$ cat src/rtl/c_ext_pkg.sv
// Shared constants and the pipeline entry type for the RV32C expansion stage.
package c_ext_pkg;

  localparam logic [6:0] OP       = 7'b0110011;
  localparam logic [6:0] OP_IMM   = 7'b0010011;
  localparam logic [6:0] LOAD     = 7'b0000011;
  localparam logic [6:0] STORE    = 7'b0100011;
  localparam logic [6:0] BRANCH   = 7'b1100011;
  localparam logic [6:0] JAL      = 7'b1101111;
  localparam logic [6:0] JALR     = 7'b1100111;
  localparam logic [6:0] LUI      = 7'b0110111;
  localparam logic [6:0] LOAD_FP  = 7'b0000111;
  localparam logic [6:0] STORE_FP = 7'b0100111;
  localparam logic [6:0] SYSTEM   = 7'b1110011;

  localparam logic [1:0] Q0 = 2'b00;
  localparam logic [1:0] Q1 = 2'b01;
  localparam logic [1:0] Q2 = 2'b10;

  localparam logic [2:0] F3_BEQ = 3'b000;
  localparam logic [2:0] F3_BNE = 3'b001;
  localparam logic [2:0] F3_W   = 3'b010;
  localparam logic [2:0] F3_D   = 3'b011;

  typedef struct packed {
    logic [31:0] pc;
    logic [31:0] inst;
    logic [31:0] npc;
    logic        is_c;
    logic        illegal;
  } entry_t;

endpackage

$ cat src/rtl/c_expander.sv
// Combinational RV32C expander: 16-bit compressed encoding to its 32-bit equivalent.
module c_expander
  import c_ext_pkg::*;
#(
  parameter int ENABLE_FD = 0
) (
  input  logic [15:0] inst16_i,
  output logic [31:0] inst32_o,
  output logic        illegal_o
);

  logic [2:0]  f3;
  logic [4:0]  rd, rs2, rdp, rs1p;
  logic        i12, fd_off;
  logic [31:0] exp_s;
  logic        ill_s;

  assign f3     = inst16_i[15:13];
  assign rd     = inst16_i[11:7];
  assign rs2    = inst16_i[6:2];
  assign rdp    = {2'b01, inst16_i[4:2]};
  assign rs1p   = {2'b01, inst16_i[9:7]};
  assign i12    = inst16_i[12];
  assign fd_off = (ENABLE_FD == 0);

  // Decode table for quadrants 0..2; quadrant 3 never reaches the output.
  always_comb begin
    exp_s = 32'h0000_0000;
    ill_s = 1'b0;
    case (inst16_i[1:0])
      Q0: begin
        case (f3)
          3'b000: begin
            exp_s = {2'b00, inst16_i[10:7], inst16_i[12:11], inst16_i[5], inst16_i[6], 2'b00,
                     5'd2, 3'b000, rdp, OP_IMM};
            ill_s = (inst16_i[12:5] == 8'h00);
          end
          3'b001: begin
            exp_s = {4'b0000, inst16_i[6:5], inst16_i[12:10], 3'b000, rs1p, F3_D, rdp, LOAD_FP};
            ill_s = fd_off;
          end
          3'b010: exp_s = {5'b00000, inst16_i[5], inst16_i[12:10], inst16_i[6], 2'b00, rs1p, F3_W, rdp, LOAD};
          3'b011: begin
            exp_s = {5'b00000, inst16_i[5], inst16_i[12:10], inst16_i[6], 2'b00, rs1p, F3_W, rdp, LOAD_FP};
            ill_s = fd_off;
          end
          3'b101: begin
            exp_s = {4'b0000, inst16_i[6:5], inst16_i[12], rdp, rs1p, F3_D, inst16_i[11:10], 3'b000, STORE_FP};
            ill_s = fd_off;
          end
          3'b110: exp_s = {5'b00000, inst16_i[5], inst16_i[12], rdp, rs1p, F3_W, inst16_i[11:10], inst16_i[6], 2'b00, STORE};
          3'b111: begin
            exp_s = {5'b00000, inst16_i[5], inst16_i[12], rdp, rs1p, F3_W, inst16_i[11:10], inst16_i[6], 2'b00, STORE_FP};
            ill_s = fd_off;
          end
          default: ill_s = 1'b1;
        endcase
      end
      Q1: begin
        case (f3)
          3'b000: exp_s = {{7{i12}}, inst16_i[6:2], rd, 3'b000, rd, OP_IMM};
          3'b001: exp_s = {i12, inst16_i[8], inst16_i[10:9], inst16_i[6], inst16_i[7], inst16_i[2], inst16_i[11],
                           inst16_i[5:3], i12, {8{i12}}, 5'd1, JAL};
          3'b010: exp_s = {{7{i12}}, inst16_i[6:2], 5'd0, 3'b000, rd, OP_IMM};
          3'b011: begin
            ill_s = ({i12, inst16_i[6:2]} == 6'd0);
            if (rd == 5'd2) begin
              exp_s = {{3{i12}}, inst16_i[4:3], inst16_i[5], inst16_i[2], inst16_i[6], 4'b0000,
                       5'd2, 3'b000, 5'd2, OP_IMM};
            end else begin
              exp_s = {{15{i12}}, inst16_i[6:2], rd, LUI};
            end
          end
          3'b100: begin
            case (inst16_i[11:10])
              2'b00: begin
                exp_s = {7'b0000000, inst16_i[6:2], rs1p, 3'b101, rs1p, OP_IMM};
                ill_s = i12;
              end
              2'b01: begin
                exp_s = {7'b0100000, inst16_i[6:2], rs1p, 3'b101, rs1p, OP_IMM};
                ill_s = i12;
              end
              2'b10: exp_s = {{7{i12}}, inst16_i[6:2], rs1p, 3'b111, rs1p, OP_IMM};
              default: begin
                // With bit 12 set these are RV64 word ops or reserved.
                ill_s = i12;
                case (inst16_i[6:5])
                  2'b00:   exp_s = {7'b0100000, rdp, rs1p, 3'b000, rs1p, OP};
                  2'b01:   exp_s = {7'b0000000, rdp, rs1p, 3'b100, rs1p, OP};
                  2'b10:   exp_s = {7'b0000000, rdp, rs1p, 3'b110, rs1p, OP};
                  default: exp_s = {7'b0000000, rdp, rs1p, 3'b111, rs1p, OP};
                endcase
              end
            endcase
          end
          3'b101: exp_s = {i12, inst16_i[8], inst16_i[10:9], inst16_i[6], inst16_i[7], inst16_i[2], inst16_i[11],
                           inst16_i[5:3], i12, {8{i12}}, 5'd0, JAL};
          3'b110: exp_s = {{4{i12}}, inst16_i[6:5], inst16_i[2], 5'd0, rs1p, F3_BEQ,
                           inst16_i[11:10], inst16_i[4:3], i12, BRANCH};
          default: exp_s = {{4{i12}}, inst16_i[6:5], inst16_i[2], 5'd0, rs1p, F3_BNE,
                            inst16_i[11:10], inst16_i[4:3], i12, BRANCH};
        endcase
      end
      Q2: begin
        case (f3)
          3'b000: begin
            exp_s = {7'b0000000, inst16_i[6:2], rd, 3'b001, rd, OP_IMM};
            ill_s = i12;
          end
          3'b001: begin
            exp_s = {3'b000, inst16_i[4:2], inst16_i[12], inst16_i[6:5], 3'b000, 5'd2, F3_D, rd, LOAD_FP};
            ill_s = fd_off;
          end
          3'b010: exp_s = {4'b0000, inst16_i[3:2], inst16_i[12], inst16_i[6:4], 2'b00, 5'd2, F3_W, rd, LOAD};
          3'b011: begin
            exp_s = {4'b0000, inst16_i[3:2], inst16_i[12], inst16_i[6:4], 2'b00, 5'd2, F3_W, rd, LOAD_FP};
            ill_s = fd_off;
          end
          3'b100: begin
            if (!i12) begin
              if (rs2 == 5'd0) begin
                exp_s = {12'h000, rd, 3'b000, 5'd0, JALR};
                ill_s = (rd == 5'd0);
              end else begin
                exp_s = {7'b0000000, rs2, 5'd0, 3'b000, rd, OP};
              end
            end else if (rs2 == 5'd0) begin
              if (rd == 5'd0) begin
                exp_s = {12'h001, 5'd0, 3'b000, 5'd0, SYSTEM};
              end else begin
                exp_s = {12'h000, rd, 3'b000, 5'd1, JALR};
              end
            end else begin
              exp_s = {7'b0000000, rs2, rd, 3'b000, rd, OP};
            end
          end
          3'b101: begin
            exp_s = {3'b000, inst16_i[9:7], inst16_i[12], rs2, 5'd2, F3_D, inst16_i[11:10], 3'b000, STORE_FP};
            ill_s = fd_off;
          end
          3'b110: exp_s = {4'b0000, inst16_i[8:7], inst16_i[12], rs2, 5'd2, F3_W, inst16_i[11:9], 2'b00, STORE};
          default: begin
            exp_s = {4'b0000, inst16_i[8:7], inst16_i[12], rs2, 5'd2, F3_W, inst16_i[11:9], 2'b00, STORE_FP};
            ill_s = fd_off;
          end
        endcase
      end
      default: begin
        exp_s = 32'h0000_0000;
        ill_s = 1'b0;
      end
    endcase
  end

  assign illegal_o = ill_s;
  assign inst32_o  = ill_s ? {16'h0000, inst16_i} : exp_s;

endmodule

$ cat src/rtl/c_decompress_stage.sv
// Registered RV32C expansion stage with an output register and one skid entry.
module c_decompress_stage
  import c_ext_pkg::*;
#(
  parameter int ENABLE_FD = 0
) (
  input  logic        clk,
  input  logic        reset,
  input  logic        sel_for_branch,
  input  logic        in_valid_i,
  output logic        in_ready_o,
  input  logic [31:0] pc_i,
  input  logic [31:0] inst_i,
  output logic        out_valid_o,
  input  logic        out_ready_i,
  output logic [31:0] pc_o,
  output logic [31:0] inst_o,
  output logic [31:0] npc_o,
  output logic        is_compressed_o,
  output logic        illegal_o
);

  entry_t      out_q, out_d, skid_q, skid_d, new_s;
  logic        out_valid_q, out_valid_d, skid_valid_q, skid_valid_d;
  logic        in_ready_q;
  logic        is_c_s, exp_ill_s, in_fire_s, out_fire_s;
  logic [31:0] exp_inst_s;

  c_expander #(.ENABLE_FD(ENABLE_FD)) u_expander (
    .inst16_i  (inst_i[15:0]),
    .inst32_o  (exp_inst_s),
    .illegal_o (exp_ill_s)
  );

  assign is_c_s         = (inst_i[1:0] != 2'b11);
  assign new_s.pc       = pc_i;
  assign new_s.inst     = is_c_s ? exp_inst_s : inst_i;
  assign new_s.npc      = pc_i + (is_c_s ? 32'd2 : 32'd4);
  assign new_s.is_c     = is_c_s;
  assign new_s.illegal  = is_c_s & exp_ill_s;

  assign in_fire_s  = in_valid_i & in_ready_q;
  assign out_fire_s = out_valid_q & out_ready_i;

  // Next-state for OUT/SKID; a flush clears valids only, data is left as is.
  always_comb begin
    out_d        = out_q;
    skid_d       = skid_q;
    out_valid_d  = out_valid_q;
    skid_valid_d = skid_valid_q;
    if (sel_for_branch) begin
      out_valid_d  = 1'b0;
      skid_valid_d = 1'b0;
    end else if (out_fire_s || !out_valid_q) begin
      if (skid_valid_q) begin
        out_d        = skid_q;
        out_valid_d  = 1'b1;
        skid_valid_d = 1'b0;
      end else if (in_fire_s) begin
        out_d       = new_s;
        out_valid_d = 1'b1;
      end else begin
        out_valid_d = 1'b0;
      end
    end else if (in_fire_s) begin
      skid_d       = new_s;
      skid_valid_d = 1'b1;
    end else begin
      skid_valid_d = skid_valid_q;
    end
  end

  // State registers; ready is registered so out_ready_i never reaches in_ready_o.
  always_ff @(posedge clk or posedge reset) begin
    if (reset) begin
      out_q        <= '0;
      skid_q       <= '0;
      out_valid_q  <= 1'b0;
      skid_valid_q <= 1'b0;
      in_ready_q   <= 1'b1;
    end else begin
      out_q        <= out_d;
      skid_q       <= skid_d;
      out_valid_q  <= out_valid_d;
      skid_valid_q <= skid_valid_d;
      in_ready_q   <= !skid_valid_d;
    end
  end

  assign in_ready_o      = in_ready_q;
  assign out_valid_o     = out_valid_q;
  assign pc_o            = out_q.pc;
  assign inst_o          = out_q.inst;
  assign npc_o           = out_q.npc;
  assign is_compressed_o = out_q.is_c;
  assign illegal_o       = out_q.illegal;

endmodule

$ cat config.mk
export PLATFORM = ihp-sg13g2
export DESIGN_NAME = c_decompress_stage
export DESIGN_NICKNAME = d
export VERILOG_FILES = /design/src/rtl/c_ext_pkg.sv /design/src/rtl/c_expander.sv /design/src/rtl/c_decompress_stage.sv
export SDC_FILE = /design/constraint.sdc
export NUM_CORES = 1
export LEC_CHECK = 0
export ABC_AREA = 1
export ABC_CLOCK_PERIOD_IN_PS = 4400
export BUFFER_PORTS_ARGS = -buffer_cell sg13g2_buf_2
export CAP_MARGIN = 30
export CORE_MARGIN = 20
export CORE_UTILIZATION = 58
export CTS_CLUSTER_SIZE = 4
export DETAILED_ROUTE_END_ITERATION = 10
export GPL_ROUTABILITY_DRIVEN = 0
export GPL_TIMING_DRIVEN = 1
export PLACE_DENSITY = 0.91
export SLEW_MARGIN = 25
export SYNTH_ARGS = -nofsm -noshare
export SYNTH_HDL_FRONTEND = slang
export SYNTH_SLANG_ARGS = --single-unit
$ cat constraint.sdc
create_clock -name clk -period 4.4 [get_ports clk]
set_input_delay 0 -clock clk [delete_from_list [all_inputs] [get_ports clk]]
set_output_delay 0 -clock clk [all_outputs]
set_load 0.005 [all_outputs]
After elaboration in Yosys (flattened, before gate mapping):

Cells that the tools add are included.

* bits in registers: 199
* input bits: 69
* output and inout port bits: 100
* word-level logic and storage cells: 80

* eq/ne operators: 15
* mux-type cells: 30
* bitwise logic cells: 5
* reduce and logical (&&, ||, !) cells: 16
* $add $sub $neg: 1

Operator list (count)
* case mux 32 bit (7 select lines): 2
* case mux 30 bit (7 select lines): 1
* two-way mux 98 bit: 2
* case mux 32 bit (3 select lines): 2
* case mux 31 bit (3 select lines): 1
* two-way mux 25 bit: 3
* two-way mux 32 bit: 2
* adder 32 x 3 -> 32 bit: 1
* two-way mux 29 bit: 1
* two-way mux 21 bit: 1
* == test 3 bit, second input constant: 4
* zero test 5 bit: 2
* two-way mux 1 bit: 10
* zero test 8 bit: 1
* == test 2 x 1 -> 1 bit, second input constant: 3
* == test 2 bit, second input constant: 3
* == test 3 x 2 -> 1 bit, second input constant: 2
* zero test 2 bit: 3
* zero test 6 bit: 1
* case mux 1 bit (3 select lines): 2
* AND reduction 3 bit: 2
* == test 5 x 2 -> 1 bit, second input constant: 1
* case mux 1 bit (2 select lines): 2
* nonzero test 2 bit: 2
* other kinds (9): 13

Logic depth before layout (Yosys ltp):

Gate-level depths: netlist of the first run.

* depth in word-level cells: 10
* depth in mapped cells: 21
* depth with buffers taken out: 17

Modules after synthesis:

From an unflattened synthesis of the first run, not the netlist that was laid out.

* cell total of the unflattened synthesis: 1286
* area total of the unflattened synthesis: 19835.2 um2

By module, submodules not included
* c_decompress_stage: area each 16867.0 um2, times used 1, cells an instance 943, sequential area each 9650.8 um2
* c_expander: area each 2968.1 um2, times used 1, cells an instance 343, sequential area each 0.0 um2

Worst setup path after synthesis of the first run:

No wires, ideal clock.

* path type: input to register
* start: in inst_i[0]
* end: reg out_q, in the netlist npc_o[30]
* path buffers: 4
* stages on the path: 21
* arrival time: 2.180 ns
* setup slack: 2.101 ns
* setup time: 0.119 ns
* cell sequence: buf_8 -> nand2_2 -> nand2_2 -> nand4_1 -> nor3_2 -> nand4_1 -> nor3_2 -> nand4_1 -> buf_4 -> nor3_2 -> nand3_1 -> buf_4 -> nor3_2 -> nand3_1 -> buf_4 -> nor3_2 -> nand2_2 -> nand2_1 -> nand3_1 -> nand2_1 -> nand2_2

* cells in the longest elaborated chain, start to end: 5

RTL lines
* from (decl): line c_decompress_stage.sv:13 `input logic [31:0] inst_i,`
* inequality test 2 bit: line c_decompress_stage.sv:35 `assign is_c_s = (inst_i[1:0] != 2'b11);`
* two-way mux 3 bit: line c_decompress_stage.sv:38 `assign new_s.npc = pc_i + (is_c_s ? 32'd2 : 32'd4);`
* adder 32 x 3 -> 32 bit: line c_decompress_stage.sv:38
* two-way mux 98 bit: line c_decompress_stage.sv:59 `end else if (in_fire_s) begin`
* two-way mux 98 bit: line c_decompress_stage.sv:55 `if (skid_valid_q) begin`
* to (signal assigned): line c_decompress_stage.sv:82 `out_q <= out_d;`
* to (decl): line c_decompress_stage.sv:23 `entry_t out_q, out_d, skid_q, skid_d, new_s;`

No other way between the ends. The select of a mux whose other input is x is not followed.
A chain may end at the register's enable or synchronous reset.

Worst setup path after layout of the first run:

* start: in pc_i[1]
* end: reg out_q, in the netlist npc_o[30]

* cells in the longest elaborated chain, start to end: 3

RTL lines
* from (decl): line c_decompress_stage.sv:12 `input logic [31:0] pc_i,`
* adder 32 x 3 -> 32 bit: line c_decompress_stage.sv:38
* two-way mux 98 bit: line c_decompress_stage.sv:59
* two-way mux 98 bit: line c_decompress_stage.sv:55

No other way between the ends. The select of a mux whose other input is x is not followed.

==> impl_metrics.env, run 1 <==
export IMPL_status="finished with violations"
export IMPL_failed_checks="fanout limit"
export IMPL_grt_max_degree=17
export IMPL_cp_slowest_cell="dlygate4sd3_1"
export IMPL_vias=10506
export IMPL_drv_fanout=1
export IMPL_hold_path_class="primary input to flip-flop"
export IMPL_via_per_inst=6.62
export IMPL_endpoint="npc_o[30]$_DFFE_PP0P_"
export IMPL_path_cells="dlygate4sd3_1 > buf_2 > inv_1 > nand2_2 > nand4_1 > nor3_2 > nand4_1 > nor3_2 > nand4_1 > nor3_2 > nand3_1 > nor3_2 > nand3_1 > nor3_2 > nand2_2 > nand2_1 > nand3_1 > nand2_1 > nand2_2"
export IMPL_whs_ns=0.0184
export IMPL_ant_nets=0
export IMPL_maxSlewViolCount=0
export IMPL_cts_sinks=197
export IMPL_path_common_cell="nor3_2"
export IMPL_setup_viol=0
export IMPL_rows=47
export IMPL_tightest_slew_ns=0.504
export IMPL_cap_viol_max_count=0
export IMPL_taps=0
export IMPL_r2r_start="in_ready_o$_DFF_PP1_"
export IMPL_syn_inst=1267
export IMPL_synth_seq_cells=197
export IMPL_antenna_cells=0
export IMPL_die_h_um=221
export IMPL_drt_iter0_markers=844
export IMPL_metal3_length_um=19400
export IMPL_crit_buf_inv=3
export IMPL_die_width_um=221
export IMPL_metal2_length_um=22500
export IMPL_relSlewSlack=0.799
export IMPL_area_delta_synth_final_pct=22.4
export IMPL_fmax_mhz=313
export IMPL_cts_htree_levels=5
export IMPL_synth_compound_area_share=0.204
export IMPL_io_pins=169
export IMPL_wirelength_um=46400
export IMPL_crit_path_start_kind="primary input"
export IMPL_critPathTopFamily="simple AND/OR/NAND/NOR gates"
export IMPL_cts_buffers=49
export IMPL_cts_setup_buffers=0
export IMPL_drive_above_1_share=0.143
export IMPL_irDropWorstVdd_v=0.00365
export IMPL_grt_pass1_vias=10256
export IMPL_leakagePower_nw=748
export IMPL_overflow=0
export IMPL_syn_num_nets=1336
export IMPL_syn_avg_cell_area_sq_um=14.9
export IMPL_grt_pass1_wl_um=71300
export IMPL_grt_usage=0.126
export IMPL_yosys_area_share_simple=0.142
export IMPL_antenna_found_initial=0
export IMPL_end_kind="flip-flop"
export IMPL_r2r_end="pc_o[17]$_DFFE_PP0P_"
export IMPL_ctsHoldBuffers=55
export IMPL_cp_required_ns=4.65
export IMPL_cpPeakStageDelay_ns=0.35
export IMPL_drtPass1Iterations=5
export IMPL_netlist_area_sq_mm=0.0189
export IMPL_wl_per_cell_um=29.2
export IMPL_ys_seq_area_frac=0.511
export IMPL_crit_cells=19
export IMPL_timing_setup_tns_ns=0
export IMPL_yosys_warnings=1
export IMPL_route_metal4_wl_um=4320
export IMPL_clk_path_buf_depth=3
export IMPL_cts_tree="built"
export IMPL_drc=0
export IMPL_reg2reg_slack_ns=1.87
export IMPL_dp_hpwl_um=33400
export IMPL_final_cell_count_no_fill=1587
export IMPL_synthMuxAreaShare=0.0461
export IMPL_critPathArrivalTime_ns=3.44
export IMPL_worstRegToRegCells=12
export IMPL_synth_comb_area_leader="compound AO/OA/AOI/OAI gates"
export IMPL_rsz0062_at_grt="no"
export IMPL_dieArea_sq_mm=0.0486
export IMPL_worstSkewPairLatency_ns=0.37
export IMPL_layout_min_cycle_time_ns=3.19
export IMPL_synth_xor_area_frac=0.0131
export IMPL_skew_ns=0.00658
export IMPL_clockRootBuffer="buf_8"
export IMPL_io_buffers=168
export IMPL_core_area_sq_mm=0.0320
export IMPL_power_density_mw_per_mm2=234
export IMPL_startpoint="pc_i[1]"
export IMPL_start_util=0.591
export IMPL_cts_resized=0
export IMPL_placed_cells=1478
export IMPL_critPathKind="primary input to flip-flop"
export IMPL_hold_viol=0
export IMPL_clk_pin_slew_ns=0.03
export IMPL_synthDistinctLibCells=27
export IMPL_nets=1653
export IMPL_period_share=0.725
export IMPL_cp_max_fo=6
export IMPL_min_delay_start="inst_i[7]"
==> flip-flops by register name, indices dropped and copies added (netlist names) <==
register	flops
npc_o	31
pc_o	32
is_compressed_o	1
skid_q	97
out_valid_o	1
inst_o	32
illegal_o	1
in_ready_o	1
skid_valid_q	1
==> worst min-delay path by stage <==
stage | endpoint | depth (start not counted)
after floorplan | skid_q[66]$_DFFE_PP0P_ | 2
after global placement | skid_q[66]$_DFFE_PP0P_ | 3
after detailed placement | skid_q[66]$_DFFE_PP0P_ | 3
after CTS | skid_q[41]$_DFFE_PP0P_ | 5
after global routing | skid_q[63]$_DFFE_PP0P_ | 4
final | skid_q[41]$_DFFE_PP0P_ | 5
==> routing by layer <==
layer   vias up  track usage  part of all wire
Metal1     4998            -                 -
Metal2     4836        0.318              0.49
Metal3      651        0.186              0.42
Metal4       21       0.0155             0.093
Metal5        -            0            0.0024
==> cell usage in the layout, fill, tap and decap left out <==
master         netlist  layout
inv_1              179     184
xnor2_1             17      17
buf_2                1     168
and3_1               3       3
a221oi_1             6       6
nand2_1            180     180
mux2_1              48      48
o21ai_1            252     252
nor3_1              11      11
nand3b_1             1       1
buf_8                1      33
buf_16               0      16
a21oi_1             93      93
nor4_1               4       4
nand2_2              5       5
dfrbpq_1           197     197
a22oi_1             36      36
and4_1               1       1
nor3_2               5       5
a21o_1              19      19
nand3_1             26      26
buf_1               76     124
dlygate4sd3_1        0      55
and2_1               3       3
nand4_1              4       4
nor2_1              83      83
nor2b_1             11      11
nand2b_1             2       2
==> synthesized netlist by cell type (all sizes together) <==
cell / count / area share
a21o: 19 / 0.013
a21oi: 93 / 0.045
a221oi: 6 / 0.0046
a22oi: 36 / 0.021
and2: 3 / 0.0014
and3: 3 / 0.0020
and4: 1 / 0.00077
buf: 81 / 0.033
dfrbpq: 197 / 0.51
inv: 179 / 0.052
mux2: 48 / 0.046
nand2: 185 / 0.072
nand2b: 2 / 0.00096
nand3: 26 / 0.012
nand3b: 1 / 0.00067
nand4: 4 / 0.0023
nor2: 83 / 0.032
nor2b: 11 / 0.0053
nor3: 16 / 0.0096
nor4: 4 / 0.0023
o21ai: 252 / 0.12
xnor2: 17 / 0.013
==> cells by family (layout without fill, tap and decap cells) <==
group           count (synthesis)  count (layout)
mux                            48              48
xor+xnor                       17              17
compound gates                406             406
simple gates                  339             339
flops                         197             197
buf+inv                       260             580
==> per-stage QoR <==
stage | instance area [sq um] | worst slack (ns) | total power, mW | util
CTS | 23100 | 1.31 | 5.37 | 0.723
detailed placement | 20700 | 1.15 | 3.72 | 0.647
global placement | 20700 | 1.33 | 3.68 | 0.647
floorplan | 18900 | 0.852 | 3.43 | -
finish | 23100 | 1.21 | 5.40 | 0.723
global route | 23100 | 0.920 | 5.58 | 0.723
==> final cells by class <==
type | count | area (sq um)
clock buffers | 49 | 1500
repair buffers | 347 | 3320
multi-input cells | 810 | 7650
clock inverters | 5 | 27.2
flip-flops and latches | 197 | 9650
inverters | 179 | 974
fillers | 1315 | 8850
==> worst register-to-register path, stage by stage, from the launching register on <==
cell and delay [ns]:
dfrbpq_1 0.18, nor2b_1 0.08, nor2_1 0.06, nor2_1 0.05, dlygate4sd3_1 0.37, inv_1 0.04
nor2_1 0.39, buf_1 0.24, buf_1 0.16, buf_1 0.18, buf_1 0.19, buf_1 0.25
mux2_1 0.22
==> power by group <==
group	total (mW)	switching, mW	internal (mW)
registers	3.06	0.133	2.93
logic	0.700	0.382	0.318
clock network	1.64	0.556	1.08
(Power assumes the default switching activity.)
==> inputs of run 2 (changes only) <==
- ABC_CLOCK_PERIOD_IN_PS: 4400 -> 3100
- clock period: 4.4 -> 3.1 ns (I/O delays scaled with it)
==> run 2 against run 1 <==
The flow still finishes with violations (fanout limit); final area grew 0.40%; worst hold slack gained 0.0073 ns; power grew 43%; combinational power grew 43%; core utilization grew 0.29 points; clock skew grew 0.014 ns; die area is the same; routed wire length grew 3.2%; cell count grew 0.57%; via count grew 2.6%; critical path depth grew 2; highest routed layer unchanged.
==> impl_metrics.env, run 2 (synthesized netlist as in run 1, its figures left out) <==
export IMPL_period_share=0.928
export IMPL_fmax_mhz=348
export IMPL_start_util=0.591
export IMPL_largest_reg_flops=97
export IMPL_wirelength_um=47900
export IMPL_cts_buffers=49
export IMPL_largest_register="skid_q"
export IMPL_grt_usage=0.129
export IMPL_multi_input_area_sq_mm=0.00765
export IMPL_hold_path_class="primary input to flip-flop"
export IMPL_cp_max_fo=6
export IMPL_pre_cts_ws_ns=0.0281
export IMPL_die_width_um=221
export IMPL_critPathArrivalTime_ns=3.13
export IMPL_timing_setup_tns_ns=0
export IMPL_setup_viol=0
export IMPL_cts_sinks=197
export IMPL_worstSkewPairLatency_ns=0.38
export IMPL_irDropWorstVdd_v=0.00448
export IMPL_status="finished with violations"
export IMPL_power_density_mw_per_mm2=332
export IMPL_cts_tree="built"
export IMPL_dp_hpwl_um=33800
export IMPL_layout_commonest_cell="o21ai_1"
export IMPL_die_h_um=221
export IMPL_area_delta_synth_final_pct=22.8
export IMPL_taps=0
export IMPL_core_area_sq_mm=0.0320
export IMPL_clk_pin_slew_ns=0.03
export IMPL_hold_viol=0
export IMPL_antenna_found_initial=0
export IMPL_cp_required_ns=3.35
export IMPL_cts_htree_levels=5
export IMPL_failed_checks="fanout limit"
export IMPL_whs_ns=0.0257
export IMPL_rsz0062_at_grt="no"
export IMPL_end_kind="flip-flop"
export IMPL_leakagePower_nw=735
export IMPL_drv_fanout=1
export IMPL_ant_nets=0
export IMPL_via_per_inst=6.76
export IMPL_clk_path_buf_depth=3
export IMPL_cts_resized=0
export IMPL_grt_pass1_wl_um=72600
export IMPL_skew_ns=0.0209
export IMPL_cap_viol_max_count=0
export IMPL_critPathKind="primary input to flip-flop"
export IMPL_vias=10784
export IMPL_final_cell_count_no_fill=1596
export IMPL_nets=1662
export IMPL_final_cell_mix="o21ai_1 (252), dfrbpq_1 (197), inv_1 (183)"
export IMPL_tightest_slew_ns=0.371
export IMPL_drt_iter0_markers=949
export IMPL_overflow=0
export IMPL_setup_slack_ns=0.225
export IMPL_io_buffers=168
export IMPL_rows=47
export IMPL_grt_max_degree=17
export IMPL_fillers=1363
export IMPL_ff_latch_area_sq_mm=0.00965
export IMPL_io_pins=169
export IMPL_wl_per_cell_um=30.0
export IMPL_drtPass1Iterations=5
export IMPL_crit_path_start_kind="primary input"
export IMPL_clockRootBuffer="buf_8"
export IMPL_drive_above_1_share=0.145
export IMPL_maxSlewViolCount=0
export IMPL_dieArea_sq_mm=0.0486
export IMPL_grt_pass1_vias=10207
export IMPL_placed_cells=1483
export IMPL_drc=0
export IMPL_antenna_cells=0
export IMPL_layout_min_cycle_time_ns=2.88
export IMPL_relSlewSlack=0.852
[run 2: cell types whose count changed in the layout (fill, tap and decap cells not counted)]
| cell | change |
|---|---|
| buf_1 | +5 |
| buf_4 | +2 |
| buf_2 | +1 |
| dlygate4sd3_1 | +1 |
| inv_1 | -1 |
| inv_2 | +1 |
[run 2: path summary, 6_finish.rpt]
kind | from | end | slack, ns | depth (start not counted)
worst max-delay path | pc_i[1] | npc_o[30]$_DFFE_PP0P_ | 0.22 | 21
worst min-delay path | inst_i[7] | inst_o[7]$_DFFE_PP0P_ | 0.03 | 5
worst max register to register | in_ready_o$_DFF_PP1_ | npc_o[11]$_DFFE_PP0P_ | 0.83 | 12
worst min register to register | inst_o[17]$_DFFE_PP0P_ | inst_o[17]$_DFFE_PP0P_ | 0.29 | 2
max in group asynchronous | reset | npc_o[1]$_DFFE_PP0P_ | 1.80 | 7
min in group asynchronous | reset | pc_o[23]$_DFFE_PP0P_ | 0.28 | 3
[run 2: timing repair]
action,in CTS,in global routing
hold endpoints to repair,125,0
setup endpoints to repair,0,10
hold buffers,56,0
setup buffers,0,3
[run 2: per-layer routing]
metal,vias to the layer above,part of all wire,global-route usage,routed length (um)
Metal5,-,0.0061,0.000216,291
Metal4,51,0.10,0.0132,4780
Metal3,762,0.40,0.183,19400
Metal2,4971,0.49,0.340,23400
Metal1,5000,-,-,-
[run 2: layout make-up]
| cell class | count | area share |
|---|---|---|
| clock buffer | 49 | 0.0648 |
| clock inverter | 5 | 0.00117 |
| inverter | 179 | 0.0420 |
| timing repair buffer | 356 | 0.147 |
| sequential | 197 | 0.416 |
| multi-input combinational | 810 | 0.329 |
[run 2: critical path: stages]
cell	delay, ns
dlygate4sd3_1	0.35
buf_2	0.07
inv_1	0.08
nand2_2	0.08
nand4_1	0.23
nor3_2	0.20
nand4_1	0.21
nor3_2	0.19
nand4_1	0.16
buf_4	0.12
nor3_2	0.13
nand3_1	0.25
nor3_2	0.22
nand3_1	0.13
buf_4	0.11
nor3_2	0.23
nand2_2	0.12
nand2_1	0.06
nand3_1	0.08
nand2_1	0.06
nand2_2	0.04
[run 2: stage by stage]
step,power (mW),instance area (sq um),util
floorplan,4.85,18900,-
global placement,5.22,20700,0.648
detailed placement,5.28,20700,0.648
CTS,7.64,23200,0.725
global route,7.95,23200,0.726
finish,7.71,23200,0.726
[run 2: report_power, final]
part           internal [mW]  switching [mW]
clock network           1.54           0.818
logic                  0.454           0.546
registers               4.16           0.193
total                   6.15            1.56
